**config.mk**
```make
export PLATFORM = ihp-sg13g2
export DESIGN_NAME = grid_frame_arbiter
export DESIGN_NICKNAME = d
export VERILOG_FILES = /design/src/rtl/display_pkg.sv /design/src/rtl/rr_arbiter2.sv /design/src/rtl/grid_frame_arbiter.sv
export SDC_FILE = /design/constraint.sdc
export NUM_CORES = 1
export LEC_CHECK = 0
export ABC_AREA = 1
export BUFFER_PORTS_ARGS = -buffer_cell sg13g2_buf_2
export CELL_PAD_IN_SITES_DETAIL_PLACEMENT = 0
export CELL_PAD_IN_SITES_GLOBAL_PLACEMENT = 1
export CORE_ASPECT_RATIO = 0.6
export CORE_UTILIZATION = 42
export DETAILED_ROUTE_END_ITERATION = 10
export GPL_TIMING_DRIVEN = 0
export PLACE_DENSITY_LB_ADDON = 0.05
export SLEW_MARGIN = 0
export SYNTH_ARGS = -nofsm -noshare
export SYNTH_HDL_FRONTEND = slang
export SYNTH_SLANG_ARGS = --single-unit
```
**constraint.sdc**
```tcl
create_clock -name clk -period 1.4 [get_ports clk]
set_clock_uncertainty 0.2 [all_clocks]
set_input_delay 0 -clock clk [delete_from_list [all_inputs] [get_ports clk]]
set_output_delay 0 -clock clk [all_outputs]
set_load 0.02 [all_outputs]
```
**src/rtl/display_pkg.sv**
```systemverilog
// -----------------------------------------------------------------------------
// display_pkg
// Shared types for the LED-matrix frame path: grid geometry, pixel coordinate,
// requester identities and the frame arbiter state encoding.
// Optional build macro: FRAME_CLEAR_EN adds the ST_CLEAR state.
// -----------------------------------------------------------------------------
package display_pkg;

   localparam int GRID_DIM = 16;

   // grid[row][col], one bit per LED
   typedef logic [GRID_DIM-1:0][GRID_DIM-1:0] grid_t;
   typedef logic [3:0] coord_t;

   typedef enum logic {
      REQ_GAME    = 1'b0,
      REQ_OVERLAY = 1'b1
   } req_id_t;

   typedef enum logic [1:0] {
      ST_IDLE      = 2'd0,
      ST_GRANT     = 2'd1,
      ST_SWAP_WAIT = 2'd2
`ifdef FRAME_CLEAR_EN
      , ST_CLEAR   = 2'd3
`endif
   } state_t;

endpackage

```
**src/rtl/rr_arbiter2.sv**
```systemverilog
// -----------------------------------------------------------------------------
// rr_arbiter2
// Two-way grant selector. With RR_EN=1 a double request goes to the requester
// that was not served last; with RR_EN=0 requester 1 always wins.
// Ports:
//   clk, reset : clock, synchronous active-high reset
//   i_req      : per-requester request
//   i_take     : the winner is actually granted this cycle (updates history)
//   o_gnt      : one-hot winner (combinational), 0 when nobody requests
//   o_valid    : at least one request present
// -----------------------------------------------------------------------------
module rr_arbiter2
   import display_pkg::*;
#(
   parameter bit RR_EN = 1'b1
) (
   input  logic       clk,
   input  logic       reset,
   input  logic [1:0] i_req,
   input  logic       i_take,
   output logic [1:0] o_gnt,
   output logic       o_valid
);

   req_id_t r_rr_last;
   req_id_t w_winner;

   always_comb begin
      w_winner = REQ_GAME;
      if (i_req == 2'b11) begin
         if (RR_EN)
            w_winner = (r_rr_last == REQ_OVERLAY) ? REQ_GAME : REQ_OVERLAY;
         else
            w_winner = REQ_OVERLAY;
      end else if (i_req[1]) begin
         w_winner = REQ_OVERLAY;
      end
   end

   assign o_valid = |i_req;
   assign o_gnt   = o_valid ? {w_winner == REQ_OVERLAY, w_winner == REQ_GAME} : 2'b00;

   // Reset to OVERLAY so that the game renderer is served first
   always_ff @(posedge clk) begin
      if (reset)
         r_rr_last <= REQ_OVERLAY;
      else if (i_take && o_valid)
         r_rr_last <= w_winner;
   end

endmodule

```
**src/rtl/grid_frame_arbiter.sv**
```systemverilog
// -----------------------------------------------------------------------------
// grid_frame_arbiter
// Owns the 16x16 frame for the LED matrix driver. Two renderers share a back
// buffer under a one-hot grant; a committed frame is copied to the front
// buffer (grid) only on a display frame_tick so the driver never sees a
// half-drawn image. A grant held too long without commit is revoked.
// Optional build macro: FRAME_CLEAR_EN -- after each swap the back buffer is
// zeroed one row per cycle (16 cycles) before new grants are accepted.
// Ports:
//   clk, reset  : clock, synchronous active-high reset
//   req[1:0]    : access request per requester (0 = game, 1 = overlay)
//   gnt[1:0]    : one-hot grant
//   wr_en/wr_row/wr_col/wr_pix : per-requester pixel write port
//   commit[1:0] : frame complete, releases grant and requests a swap
//   frame_tick  : display refresh boundary pulse
//   grid        : front buffer, grid[row][col]
//   swap_done   : one-cycle pulse after grid is updated
//   timeout_err : one-cycle pulse on forced grant revoke
// -----------------------------------------------------------------------------
module grid_frame_arbiter
   import display_pkg::*;
#(
   parameter int HOLD_MAX      = 1024,
   parameter bit RR_EN_DEFAULT = 1'b1
) (
   input  logic             clk,
   input  logic             reset,
   input  logic [1:0]       req,
   output logic [1:0]       gnt,
   input  logic [1:0]       wr_en,
   input  coord_t [1:0]     wr_row,
   input  coord_t [1:0]     wr_col,
   input  logic [1:0]       wr_pix,
   input  logic [1:0]       commit,
   input  logic             frame_tick,
   output grid_t            grid,
   output logic             swap_done,
   output logic             timeout_err
);

   localparam int CNT_W = (HOLD_MAX > 1) ? $clog2(HOLD_MAX) : 1;
   localparam logic [CNT_W-1:0] HOLD_LAST = CNT_W'(HOLD_MAX - 1);

   state_t           r_state;
   logic [1:0]       r_gnt;
   logic [CNT_W-1:0] r_hold;
   grid_t            r_back;
   grid_t            r_grid;
   logic             r_swap_done;
   logic             r_timeout;
`ifdef FRAME_CLEAR_EN
   coord_t           r_clr_row;
`endif

   logic [1:0] w_arb_gnt;
   logic       w_arb_valid;
   logic       w_take;

   // Requests are only looked at in IDLE
   assign w_take = (r_state == ST_IDLE);

   rr_arbiter2 #(
      .RR_EN (RR_EN_DEFAULT)
   ) u_arb (
      .clk     (clk),
      .reset   (reset),
      .i_req   (req),
      .i_take  (w_take),
      .o_gnt   (w_arb_gnt),
      .o_valid (w_arb_valid)
   );

   always_ff @(posedge clk) begin
      if (reset) begin
         r_state     <= ST_IDLE;
         r_gnt       <= 2'b00;
         r_hold      <= '0;
         r_back      <= '0;
         r_grid      <= '0;
         r_swap_done <= 1'b0;
         r_timeout   <= 1'b0;
`ifdef FRAME_CLEAR_EN
         r_clr_row   <= '0;
`endif
      end else begin
         r_swap_done <= 1'b0;
         r_timeout   <= 1'b0;

         // gnt is only ever set in GRANT, so this also gates writes by state;
         // a write in the commit cycle lands before the swap is armed
         for (int i = 0; i < 2; i++) begin
            if (r_gnt[i] && wr_en[i])
               r_back[wr_row[i]][wr_col[i]] <= wr_pix[i];
         end

         case (r_state)
            ST_IDLE: begin
               if (w_arb_valid) begin
                  r_gnt   <= w_arb_gnt;
                  r_hold  <= '0;
                  r_state <= ST_GRANT;
               end
            end
            ST_GRANT: begin
               if (|(commit & r_gnt)) begin
                  r_gnt   <= 2'b00;
                  r_state <= ST_SWAP_WAIT;
               end else if (r_hold == HOLD_LAST) begin
                  r_gnt     <= 2'b00;
                  r_timeout <= 1'b1;
                  r_state   <= ST_IDLE;
               end else begin
                  r_hold <= r_hold + 1'b1;
               end
            end
            ST_SWAP_WAIT: begin
               if (frame_tick) begin
                  r_grid      <= r_back;
                  r_swap_done <= 1'b1;
`ifdef FRAME_CLEAR_EN
                  r_clr_row   <= '0;
                  r_state     <= ST_CLEAR;
`else
                  r_state     <= ST_IDLE;
`endif
               end
            end
`ifdef FRAME_CLEAR_EN
            ST_CLEAR: begin
               r_back[r_clr_row] <= '0;
               r_clr_row         <= r_clr_row + 4'd1;
               if (r_clr_row == 4'd15)
                  r_state <= ST_IDLE;
            end
`endif
            default: r_state <= ST_IDLE;
         endcase
      end
   end

   assign gnt         = r_gnt;
   assign grid        = r_grid;
   assign swap_done   = r_swap_done;
   assign timeout_err = r_timeout;

endmodule

```
=== Word level (Yosys, flattened, before mapping) ===
Index checks and enable logic that the tools add are counted.

* Logic and storage cells: 107
* Latch bits: 0
* Input bits: 27
* Memories kept: 0
* Output and inout bits: 260
* RAM bits: 0
* Memory bits (read-only): 0
* Bits in registers: 529

* Reductions and logical operators: 17
* Equality and inequality tests: 9
* Divide/modulo/power cells: 0
* Shift-type cells: 0
* Muxes and demuxes: 30
* Order comparisons: 8
* $add $sub $neg: 1
* Bitwise operators: 4
* Multiply operators: 0

{| class="wikitable"
|+ Operators by type and width
! cell !! number
|-
| 256-bit two-way mux || 3
|-
| 256-bit bitwise mux || 2
|-
| 16-bit demux with 4-bit select || 2
|-
| 16-bit two-way mux || 2
|-
| 10-bit two-way mux || 3
|-
| 4-bit by 5-bit less-than comparator with 1-bit output (second input constant) || 4
|-
| 10-bit case mux with 2 select lines || 1
|-
| 4-bit by 1-bit >= comparator with 1-bit output (second input constant) || 4
|-
| 2-bit two-way mux || 6
|-
| 10-bit by 1-bit adder with 10-bit output (second input constant) || 1
|-
| 10-bit == test (second input constant) || 1
|-
| 1-bit demux with 4-bit select || 2
|-
| 2-bit inequality test (second input constant) || 4
|-
| 1-bit logical AND || 7
|-
| 1-bit two-way mux || 7
|-
| 2-bit case mux with 3 select lines || 1
|-
| 3-bit AND reduction || 2
|-
| 2-bit OR reduction || 3
|-
| 2-bit == test (second input constant) || 2
|-
| 2-bit case mux with 2 select lines || 1
|-
| 4-bit AND reduction || 1
|-
| 4-bit OR reduction || 1
|-
| 3-bit inequality test (second input constant) || 1
|-
| 1-bit inverter || 3
|-
| other kinds (5) || 5
|}

=== Depth between registers and ports, before layout ===
Gate-level depths: netlist of run 1.

* Depth in word-level cells: 11
* Gate-level depth with buffers: 12

=== Modules after synthesis ===
Synthesis of run 1 repeated with hierarchy kept, for this count alone.

* Cell total of the unflattened synthesis: 3313
* Area, all modules: 48653.1 um2

{| class="wikitable"
|+ By module, submodules not included
! module !! area an instance (um2) !! instances !! cells each
|-
| grid_frame_arbiter || 48489.8 || 1 || 3299
|-
| rr_arbiter2 || 163.3 || 1 || 14
|}

=== Worst setup path before layout of run 1 ===
OpenSTA, ideal clock, no wires.

* Path kind: reg-to-reg
* Start: register r_gnt[0] (netlist: gnt[0])
* End: register r_back[88] (netlist name)
* Cell stages (with the launch flop): 9
* Period minus slack after synthesis: 1.419 ns
* Setup time: 0.138 ns
* Slack: -0.019 ns
* Arrival time: 1.080 ns
* Cells stage by stage: dfrbpq_1 -> inv_2 -> nor4_2 -> nand2_1 -> buf_2 -> buf_1 -> nor3_1 -> nor2_1 -> a221oi_1

* Word-level cells in the longest chain between the ends: 5

{| class="wikitable"
|+ Ends and longest elaborated chain
! what !! line !! RTL
|-
| start: declaration || grid_frame_arbiter.sv:45 || <nowiki>logic [1:0] r_gnt;</nowiki>
|-
| start signal: assignment || grid_frame_arbiter.sv:99 || <nowiki>r_gnt <= w_arb_gnt;</nowiki>
|-
| 1-bit logical AND (*) || grid_frame_arbiter.sv:92 || <nowiki>if (r_gnt[i] && wr_en[i])</nowiki>
|-
| 256-bit two-way mux (*) || grid_frame_arbiter.sv:92 ||
|-
| 256-bit two-way mux (*) || grid_frame_arbiter.sv:74 || <nowiki>if (reset) begin</nowiki>
|-
| 256-bit bitwise mux || grid_frame_arbiter.sv:93 || <nowiki>r_back[wr_row[i]][wr_col[i]] <= wr_pix[i];</nowiki>
|-
| 256-bit two-way mux (*) || grid_frame_arbiter.sv:92 ||
|-
| end signal: indexed assignment || grid_frame_arbiter.sv:93 ||
|-
| end: declaration || grid_frame_arbiter.sv:47 || <nowiki>grid_t r_back;</nowiki>
|}

Every way passes the cells marked *; elsewhere a longest branch is shown, timed or not. The select of a mux whose other input is x is not followed.
A chain may end at the register's enable or synchronous reset.

=== Worst setup path after layout of run 1 ===
* Start: register r_gnt[0] (netlist: gnt[0])
* End: register r_back[143] (netlist name)

Same word-level chain as after synthesis.

==> results of run 1 <==
[sequential cells by signal, indices dropped and copies added (netlist names)]
signal           flops
r_state              2
gnt                  2
grid               256
timeout_err          1
u_arb.r_rr_last      1
swap_done            1
r_hold              10
r_back             256
[layout make-up]
type / count / area [um2]
multi-input cells: 2132 / 20700
repair buffers: 916 / 14000
inverters: 354 / 2350
clock inverters: 1 / 5.44
plain buffers: 285 / 4210
tie cells: 529 / 3840
flip-flops and latches: 529 / 25900
fillers: 5616 / 39300
clock buffers: 98 / 4450
[where the power goes]
group	switching, mW	internal (mW)
sequential	0.0656	20.7
combinational	1.55	0.823
clock	5.16	10.2
[worst min path at each step]
| stage | from | end | slack (ns) | cells past startpoint |
|---|---|---|---|---|
| after floorplan | frame_tick | r_state[1] | -0.06 | 2 |
| after global placement | frame_tick | r_state[1] | 0.02 | 3 |
| after detailed placement | frame_tick | r_state[1] | 0.03 | 3 |
| after CTS | wr_col[0] | r_back[239] | -0.08 | 7 |
| after global routing | wr_row[3] | r_back[112] | 0.02 | 8 |
| final | wr_row[3] | r_back[116] | 0.03 | 9 |
[tightest hold or removal path, cell delays in order]
cell and delay (ns):
buf_2 0.07, nor2_1 0.05, inv_1 0.05, nor2_1 0.04, buf_2 0.13, nand2_2 0.06
o21ai_1 0.05, a21oi_1 0.04, nor2_1 0.03
[timing repair]
| action | CTS | global route |
|---|---|---|
| hold buffers | 84 | 0 |
| endpoints found under the hold margin | 145 | 0 |
| resized for setup | 1032 | 362 |
| pin swaps | 172 | 174 |
| setup buffers | 218 | 109 |
| setup endpoints to repair | 525 | 498 |
[logic make-up (layout without fill, tap and decap cells)]
family	Yosys count	after routing	share of synthesized area [%]
DFF	529	529	53.0
other	1	529	0.0148
buffers and inverters	651	1654	8.91
AOI/OAI and AO/OA	1186	1186	23.1
and+or+nand+nor	946	946	15.0
[cell usage after synthesis]
| cell type | number |
|---|---|
| o21ai_1 | 591 |
| nand2_2 | 8 |
| a21oi_1 | 493 |
| a221oi_1 | 100 |
| nor2b_1 | 8 |
| nor3_1 | 46 |
| nor2_2 | 1 |
| buf_2 | 85 |
| nand2_1 | 466 |
| dfrbpq_1 | 529 |
| buf_1 | 203 |
| and2_1 | 13 |
| tiehi | 1 |
| buf_4 | 7 |
| inv_2 | 23 |
| and3_1 | 1 |
| buf_8 | 2 |
| nor4_2 | 8 |
| nand2b_1 | 2 |
| nor3_2 | 2 |
| inv_1 | 331 |
| nor4_1 | 1 |
| nand3_1 | 86 |
| nor2_1 | 299 |
| a22oi_1 | 2 |
| nor2b_2 | 5 |
[metrics by stage]
stage | setup slack [ns] | hold slack, ns
2_1_floorplan | 0.000178 | -0.0602
3_3_place_gp | -0.857 | 0.0244
3_5_place_dp | -1.27 | 0.0250
4_1_cts | -0.201 | -0.0776
5_1_grt | -0.374 | 0.0197
6_report | -0.325 | 0.0290
[metal layers]
layer	routed length, um	global-route usage (%)	up-vias
Metal5	4240	1.07	-
Metal4	14000	1.50	194
Metal3	90700	29.3	1626
Metal2	74200	31.2	13800
Metal1	-	-	14100
==> results_dict.tcl, run 1 <==
set metrics [dict create \
    wl_per_cell_um 37.8 \
    die_y_um 299 \
    end_kind "flip-flop" \
    fin_crit_ns 1.72 \
    ys_seq_area_share_pct 53.0 \
    overflow 0 \
    finalMaxSlewViolations 0 \
    cp_data_required_time_ns 1.39 \
    yosysUniqueCellTypes 26 \
    grt_max_degree 17 \
    min_path_type "primary input to flip-flop" \
    endpoint "r_back[143]" \
    grt_pass1_wl_um 245000 \
    postPlaceCellArea_um2 57100 \
    r2r_start "gnt[0]" \
    cts_buffers 84 \
    vias 29700 \
    rsz0062_at_grt "yes" \
    hpwl_um 134000 \
    timing.rr.end "r_back[143]" \
    drc 0 \
    port_buffers 271 \
    cts_buffer_depth 3 \
    leakagePower_nw 3130 \
    synthCells 3313 \
    synth_top_cell_area_share_pct 53.0 \
    fin_cells 4844 \
    tritoncts "built" \
    cts-htree-levels 4 \
    netlist_area_um2 48900 \
    cp_slowest_stage_delay_ns 0.21 \
    drv_cap 0 \
    fin_area_um2 75500 \
    hold_viol_final 0 \
    worst_pin_slew_ns 0.491 \
    worstSetupStartpoint "gnt[0]" \
    cp.depth 11 \
    slowest_stage "dfrbpq_2" \
    dpl.cell_count 4374 \
    max_freq_mhz 580 \
    path_delay_family "simple AND/OR/NAND/NOR gates" \
    dieArea_um2 142000 \
    syn_to_final_growth_pct 54.2 \
    insertedDiodeCount 0 \
    clk_pin_slew_ns 0.03 \
    grt_usage_pct 15.8 \
    violations "fanout limit, setup timing" \
    cp_cell_sequence "inv_8, nor4_2, buf_2, buf_1, and2_2, buf_8, buf_16, nand2_2, o21ai_1, a21oi_1, nor2_1" \
    die_w_um 476 \
    p_per_area_nw_per_um2 510 \
    rows 69 \
    cp.buffers_inverters 5 \
    setup_slack_ns -0.325 \
    path_class "flip-flop to flip-flop" \
    core_area_um2 115000 \
    path_max_fanout 8 \
    layout.nets 4858 \
    firstDrtPassIters 5 \
    status "complete, but fails checks" \
    r2r_setup_slack_ns -0.32 \
    ys_ff_latch 529 \
    mostFrequentLayoutCells "o21ai_1 (591), tiehi (529), dfrbpq_1 (524)" \
    relSlewSlack_pct 80.4 \
    vdd_drop_max_mv 24.9 \
    first_global_vias 28800 \
    synth_area_leader_cell "dfrbpq_1" \
    wirelength_um 183000 \
    crit_path_start_kind "flip-flop" \
    via_per_inst 6.13 \
    fin_tns_setup_ns -43.70 \
    start_util_pct 42.6 \
    cts_sinks 529 \
    syn_area_per_cell_um2 14.8 \
    fin_util_pct 65.7 \
    drtIter0Drc 2549 \
    setup_viol 305 \
    antenna_found_initial 0 \
    drive_gt1_share_pct 27.9 \
    synth_area_leaders "dfrbpq_1 (53%), o21ai_1 (11%), a21oi_1 (9.1%)" \
    layout_commonest_cell "o21ai_1" \
    drv_fanout 1 \
    design.portCount 287 \
    reg2reg_depth 11 \
    clock_latency_ns 0.34 \
    post-route-period-util_pct 123 \
    nWellTaps 0 \
    root_buffer "buf_16" \
    power_mw 38.5 \
    critPathArrivalTime_ns 1.72 \
    ys.warnings.count 1 \
    routabilityCongestion 0.525 \
    final_antenna_net_count 0 \
]
No activity file was read; power rests on OpenSTA's default activity.
==> run 2: changes to the inputs <==
CORE_UTILIZATION = 47   (was 42)
clock period = 1.8 ns   (was 1.4 ns; I/O delays follow)
==> results_dict.tcl, run 2 (synthesis results as in run 1) <==
set metrics [dict create \
    regArea_um2 25900 \
    hpwl_um 131000 \
    cts_buffer_depth 3 \
    cts-htree-levels 4 \
    overflow 0 \
    path_delay_family "buffers and inverters" \
    routabilityCongestion 0.547 \
    first_global_vias 27300 \
    die_y_um 285 \
    violations "fanout limit, setup timing" \
    multiInputGateArea_um2 18700 \
    cts_sinks 529 \
    final_antenna_net_count 0 \
    fin_util_pct 62.6 \
    grt_pass1_wl_um 227000 \
    drv_fanout 1 \
    switchingPower_mw 5.08 \
    vdd_drop_max_mv 34.4 \
    vias 27700 \
    pre_cts_slack_ns -0.744 \
    mostFrequentLayoutCells "o21ai_1 (591), tiehi (529), dfrbpq_1 (525)" \
    fin_crit_ns 1.84 \
    cp.buffers_inverters 12 \
    wirelength_um 164000 \
    worst_pin_slew_ns 0.425 \
    grt_max_degree 17 \
    syn_to_final_growth_pct 30.8 \
    pwr-share-clk_pct 40.1 \
    combinationalPowerShare_pct 5.1 \
    fin_area_um2 64000 \
    drc 0 \
    clk_pin_slew_ns 0.03 \
    cell_internal_pwr_mw 24.5 \
    path_class "flip-flop to flip-flop" \
    design.portCount 287 \
    rsz0062_at_grt "yes" \
    slowest_stage "dfrbpq_2" \
    via_per_inst 6.05 \
    path_max_fanout 5 \
    tritoncts "built" \
    relSlewSlack_pct 83.1 \
    power_mw 29.5 \
    layout_commonest_cell "o21ai_1" \
    leakagePower_nw 2750 \
    setup_slack_ns -0.0377 \
    port_buffers 271 \
    die_w_um 452 \
    fin_tns_setup_ns -0.122 \
    wl_per_cell_um 35.8 \
    clock_latency_ns 0.33 \
    core_area_um2 102000 \
    firstDrtPassIters 5 \
    antenna_found_initial 0 \
    rows 65 \
    path_common_cell "buf_1" \
    fin_cells 4577 \
    finalMaxSlewViolations 0 \
    cp_cell_sequence "inv_4, nor4_2, buf_2, buf_1, buf_1, buf_1, buf_1, buf_1, buf_1, buf_2, buf_2, buf_2, buf_1, and3_1, a21oi_2, a221oi_1" \
    r2r_setup_slack_ns -0.04 \
    p_per_area_nw_per_um2 462 \
    post-route-period-util_pct 102 \
    dieArea_um2 129000 \
    end_kind "flip-flop" \
    layout.nets 4591 \
    p_seq_share_pct 54.7 \
    cts_buffers 84 \
    drv_cap 0 \
    setup_viol 9 \
    hold_viol_final 0 \
    whs_ns 0.0289 \
    drive_gt1_share_pct 13.9 \
    crit_path_start_kind "flip-flop" \
    min_path_type "primary input to flip-flop" \
    nWellTaps 0 \
    cp_data_required_time_ns 1.78 \
    postPlaceCellArea_um2 57100 \
    drtIter0Drc 2046 \
    dpl.cell_count 4374 \
    max_freq_mhz 544 \
    start_util_pct 47.9 \
    status "complete, but fails checks" \
    root_buffer "buf_16" \
    cp_slowest_stage_delay_ns 0.19 \
    critPathArrivalTime_ns 1.81 \
    grt_usage_pct 16.1 \
    p_sw_share_pct 17.2 \
    insertedDiodeCount 0 \
    fillers 5487 \
]
run 2: path summary, 6_finish.rpt:
check | from | endpoint | cells past startpoint
max | gnt[1] | r_back[43] | 16
min | wr_row[7] | r_back[71] | 7
max reg2reg | gnt[1] | r_back[43] | 16
min reg2reg | grid[196] | grid[196] | 2
run 2: routing by layer:
layer / GRT usage, % / part of all wire [%] / up-vias / wire (um)
Metal1: - / - / 13500 / -
Metal4: 1.20 / 6.0 / 178 / 9920
Metal5: 1.37 / 2.7 / - / 4450
Metal3: 30.5 / 51 / 1316 / 83700
Metal2: 31.1 / 40 / 12700 / 66000
run 2: final cells by class:
class	instances	area share, %
tie	529	6.00
inverter	354	3.19
clock inverter	1	0.00850
timing repair buffer	642	10.1
multi-input combinational	2132	29.2
clock buffer	98	6.94
sequential	529	40.5
buffer	292	4.04
run 2: timing repair:
item	in CTS	in global routing
hold buffers	61	2
endpoints found under the setup margin	415	315
gates cloned	0	0
gates resized for setup	146	102
pin swaps	10	18
hold endpoints to repair	123	1
setup buffers	19	30
run 2: worst register-to-register path: cells and delay by family (launching register included):
kind                   cells  stage delay (ns)
AOI/OAI and AO/OA          2             0.21
DFF                        1             0.19
buffers and inverters     12             0.82
and+or+nand+nor            2             0.26
run 2: power groups by stage:
stage	registers [mW]	logic, mW	clock network (mW)
CTS	16.2	1.42	11.8
floorplan	16.4	0.701	0
finish	16.2	1.51	11.9
global route	16.2	1.63	12.3
global placement	16.3	1.21	0
detailed placement	16.3	1.33	0
==> run 3: changes to the inputs <==
CORE_ASPECT_RATIO = 1.75   (was 0.6)
REMOVE_ABC_BUFFERS = 1   (was unset)
==> results_dict.tcl, run 3 (synthesis results as in run 1) <==
set metrics [dict create \
    path_max_fanout 8 \
    min_path_cells 7 \
    overflow 0 \
    max_freq_mhz 547 \
    insertedDiodeCount 0 \
    drive_gt1_share_pct 13.2 \
    first_global_vias 26800 \
    clk_pin_slew_ns 0.03 \
    tritoncts "built" \
    final_antenna_net_count 0 \
    fin_area_um2 62800 \
    min_path_type "primary input to flip-flop" \
    clock_latency_ns 0.33 \
    hold_viol_final 0 \
    violations "fanout limit, setup timing" \
    post-route-period-util_pct 101 \
    worst_pin_slew_ns 0.481 \
    mostFrequentLayoutCells "o21ai_1 (591), tiehi (529), dfrbpq_1 (526)" \
    drv_cap 0 \
    fin_crit_ns 1.83 \
    finalMaxSlewViolations 0 \
    cp.depth 8 \
    setup_slack_ns -0.0266 \
    relSlewSlack_pct 80.8 \
    setup_viol 1 \
    firstDrtPassIters 5 \
    cts_buffers 84 \
    cts_buffer_depth 3 \
    reg2reg_depth 7 \
    cts_sinks 529 \
    wirelength_um 148000 \
    syn_to_final_growth_pct 28.3 \
    wl_per_cell_um 33.2 \
    postPlaceCellArea_um2 56000 \
    vias 27700 \
    end_kind "flip-flop" \
    cp_data_required_time_ns 1.80 \
    start_util_pct 47.5 \
    hpwl_um 113000 \
    pre_cts_slack_ns -1.50 \
    die_w_um 279 \
    antenna_found_initial 2 \
    grt_pass1_wl_um 213000 \
    status "complete, but fails checks" \
    cp_slowest_stage_delay_ns 0.43 \
    grt_usage_pct 14.7 \
    port_buffers 286 \
    cp.buffers_inverters 6 \
    slowest_stage "dlygate4sd3_1" \
    path_class "primary input to flip-flop" \
    design.portCount 287 \
    vdd_drop_max_mv 10.6 \
    rows 112 \
    grt_max_degree 17 \
    leakagePower_nw 2840 \
    core_area_um2 103000 \
    layout_commonest_cell "o21ai_1" \
    via_per_inst 6.22 \
    cp_cell_sequence "buf_2, buf_1, dlygate4sd3_1, buf_1, buf_1, nand3_1, dlygate4sd3_1, a221oi_1" \
    routabilityCongestion 0.502 \
    path_common_cell "buf_1" \
    nWellTaps 0 \
    die_y_um 462 \
    layout.nets 4476 \
    critPathArrivalTime_ns 1.82 \
    p_per_area_nw_per_um2 468 \
    dieArea_um2 129000 \
    path_delay_family "buffers and inverters" \
    crit_path_start_kind "primary input" \
    drc 0 \
    cts-htree-levels 4 \
    drv_fanout 1 \
    root_buffer "buf_16" \
    drtIter0Drc 2244 \
]
[run 3: area by class of cell]
class	instances	area (um2)
clock buffer	98	4450
timing repair buffer	819	7800
clock inverter	1	5.44
sequential	529	25900
multi-input combinational	2132	18800
tie	529	3840
inverter	354	2030
fill	5595	40200
[run 3: final timing paths]
| path | from | end | slack, ns |
|---|---|---|---|
| min reg2reg | grid[253] | grid[253] | 0.08 |
| max reg2reg | gnt[0] | r_back[210] | 0.05 |
| min | wr_row[4] | r_back[123] | 0.05 |
| max | wr_pix[0] | r_back[170] | -0.03 |
[run 3: report_power, final]
part           internal (mW)  switching (mW)
Combinational          0.402            1.03
Sequential              16.1          0.0508
Clock                   7.90            3.88
Total                   24.4            4.96
[run 3: metrics by stage]
| step | total power, mW | util, % | hold slack, ns | std cells | setup TNS, ns |
|---|---|---|---|---|---|
| CTS | 29.3 | 60.5 | 0.00334 | 4442 | 0 |
| finish | 29.4 | 61.0 | 0.0532 | 4462 | -0.0266 |
| detailed placement | 17.6 | 54.4 | 0.0281 | 4250 | -265.56 |
| global route | 30.0 | 61.0 | 0.0124 | 4462 | -0.0687 |
| floorplan | 17.3 | - | -0.147 | 3544 | -1950.18 |
| global placement | 18.0 | 51.4 | 0.0114 | 3830 | -4076.78 |
[run 3: per-layer routing]
| layer | global-route usage [%] | wire [um] | up-vias |
|---|---|---|---|
| Metal1 | - | - | 13300 |
| Metal3 | 22.4 | 63300 | 1480 |
| Metal5 | 0 | 227 | - |
| Metal2 | 35.1 | 69300 | 13000 |
| Metal4 | 2.54 | 15200 | 31 |
[run 3: tightest hold or removal path, delay by kind of cell]
family,cells,cell delay [ns]
AO/OA/AOI/OAI,2,0.11
buffers and inverters,1,0.07
AND/OR/NAND/NOR,4,0.36
[run 3: what timing repair did]
item                                   CTS  global route
pin swaps                               20            14
hold buffers                            75             0
setup endpoints to repair              484           245
endpoints found under the hold margin  119             0
setup buffers                           31            22
resized for setup                      149            81
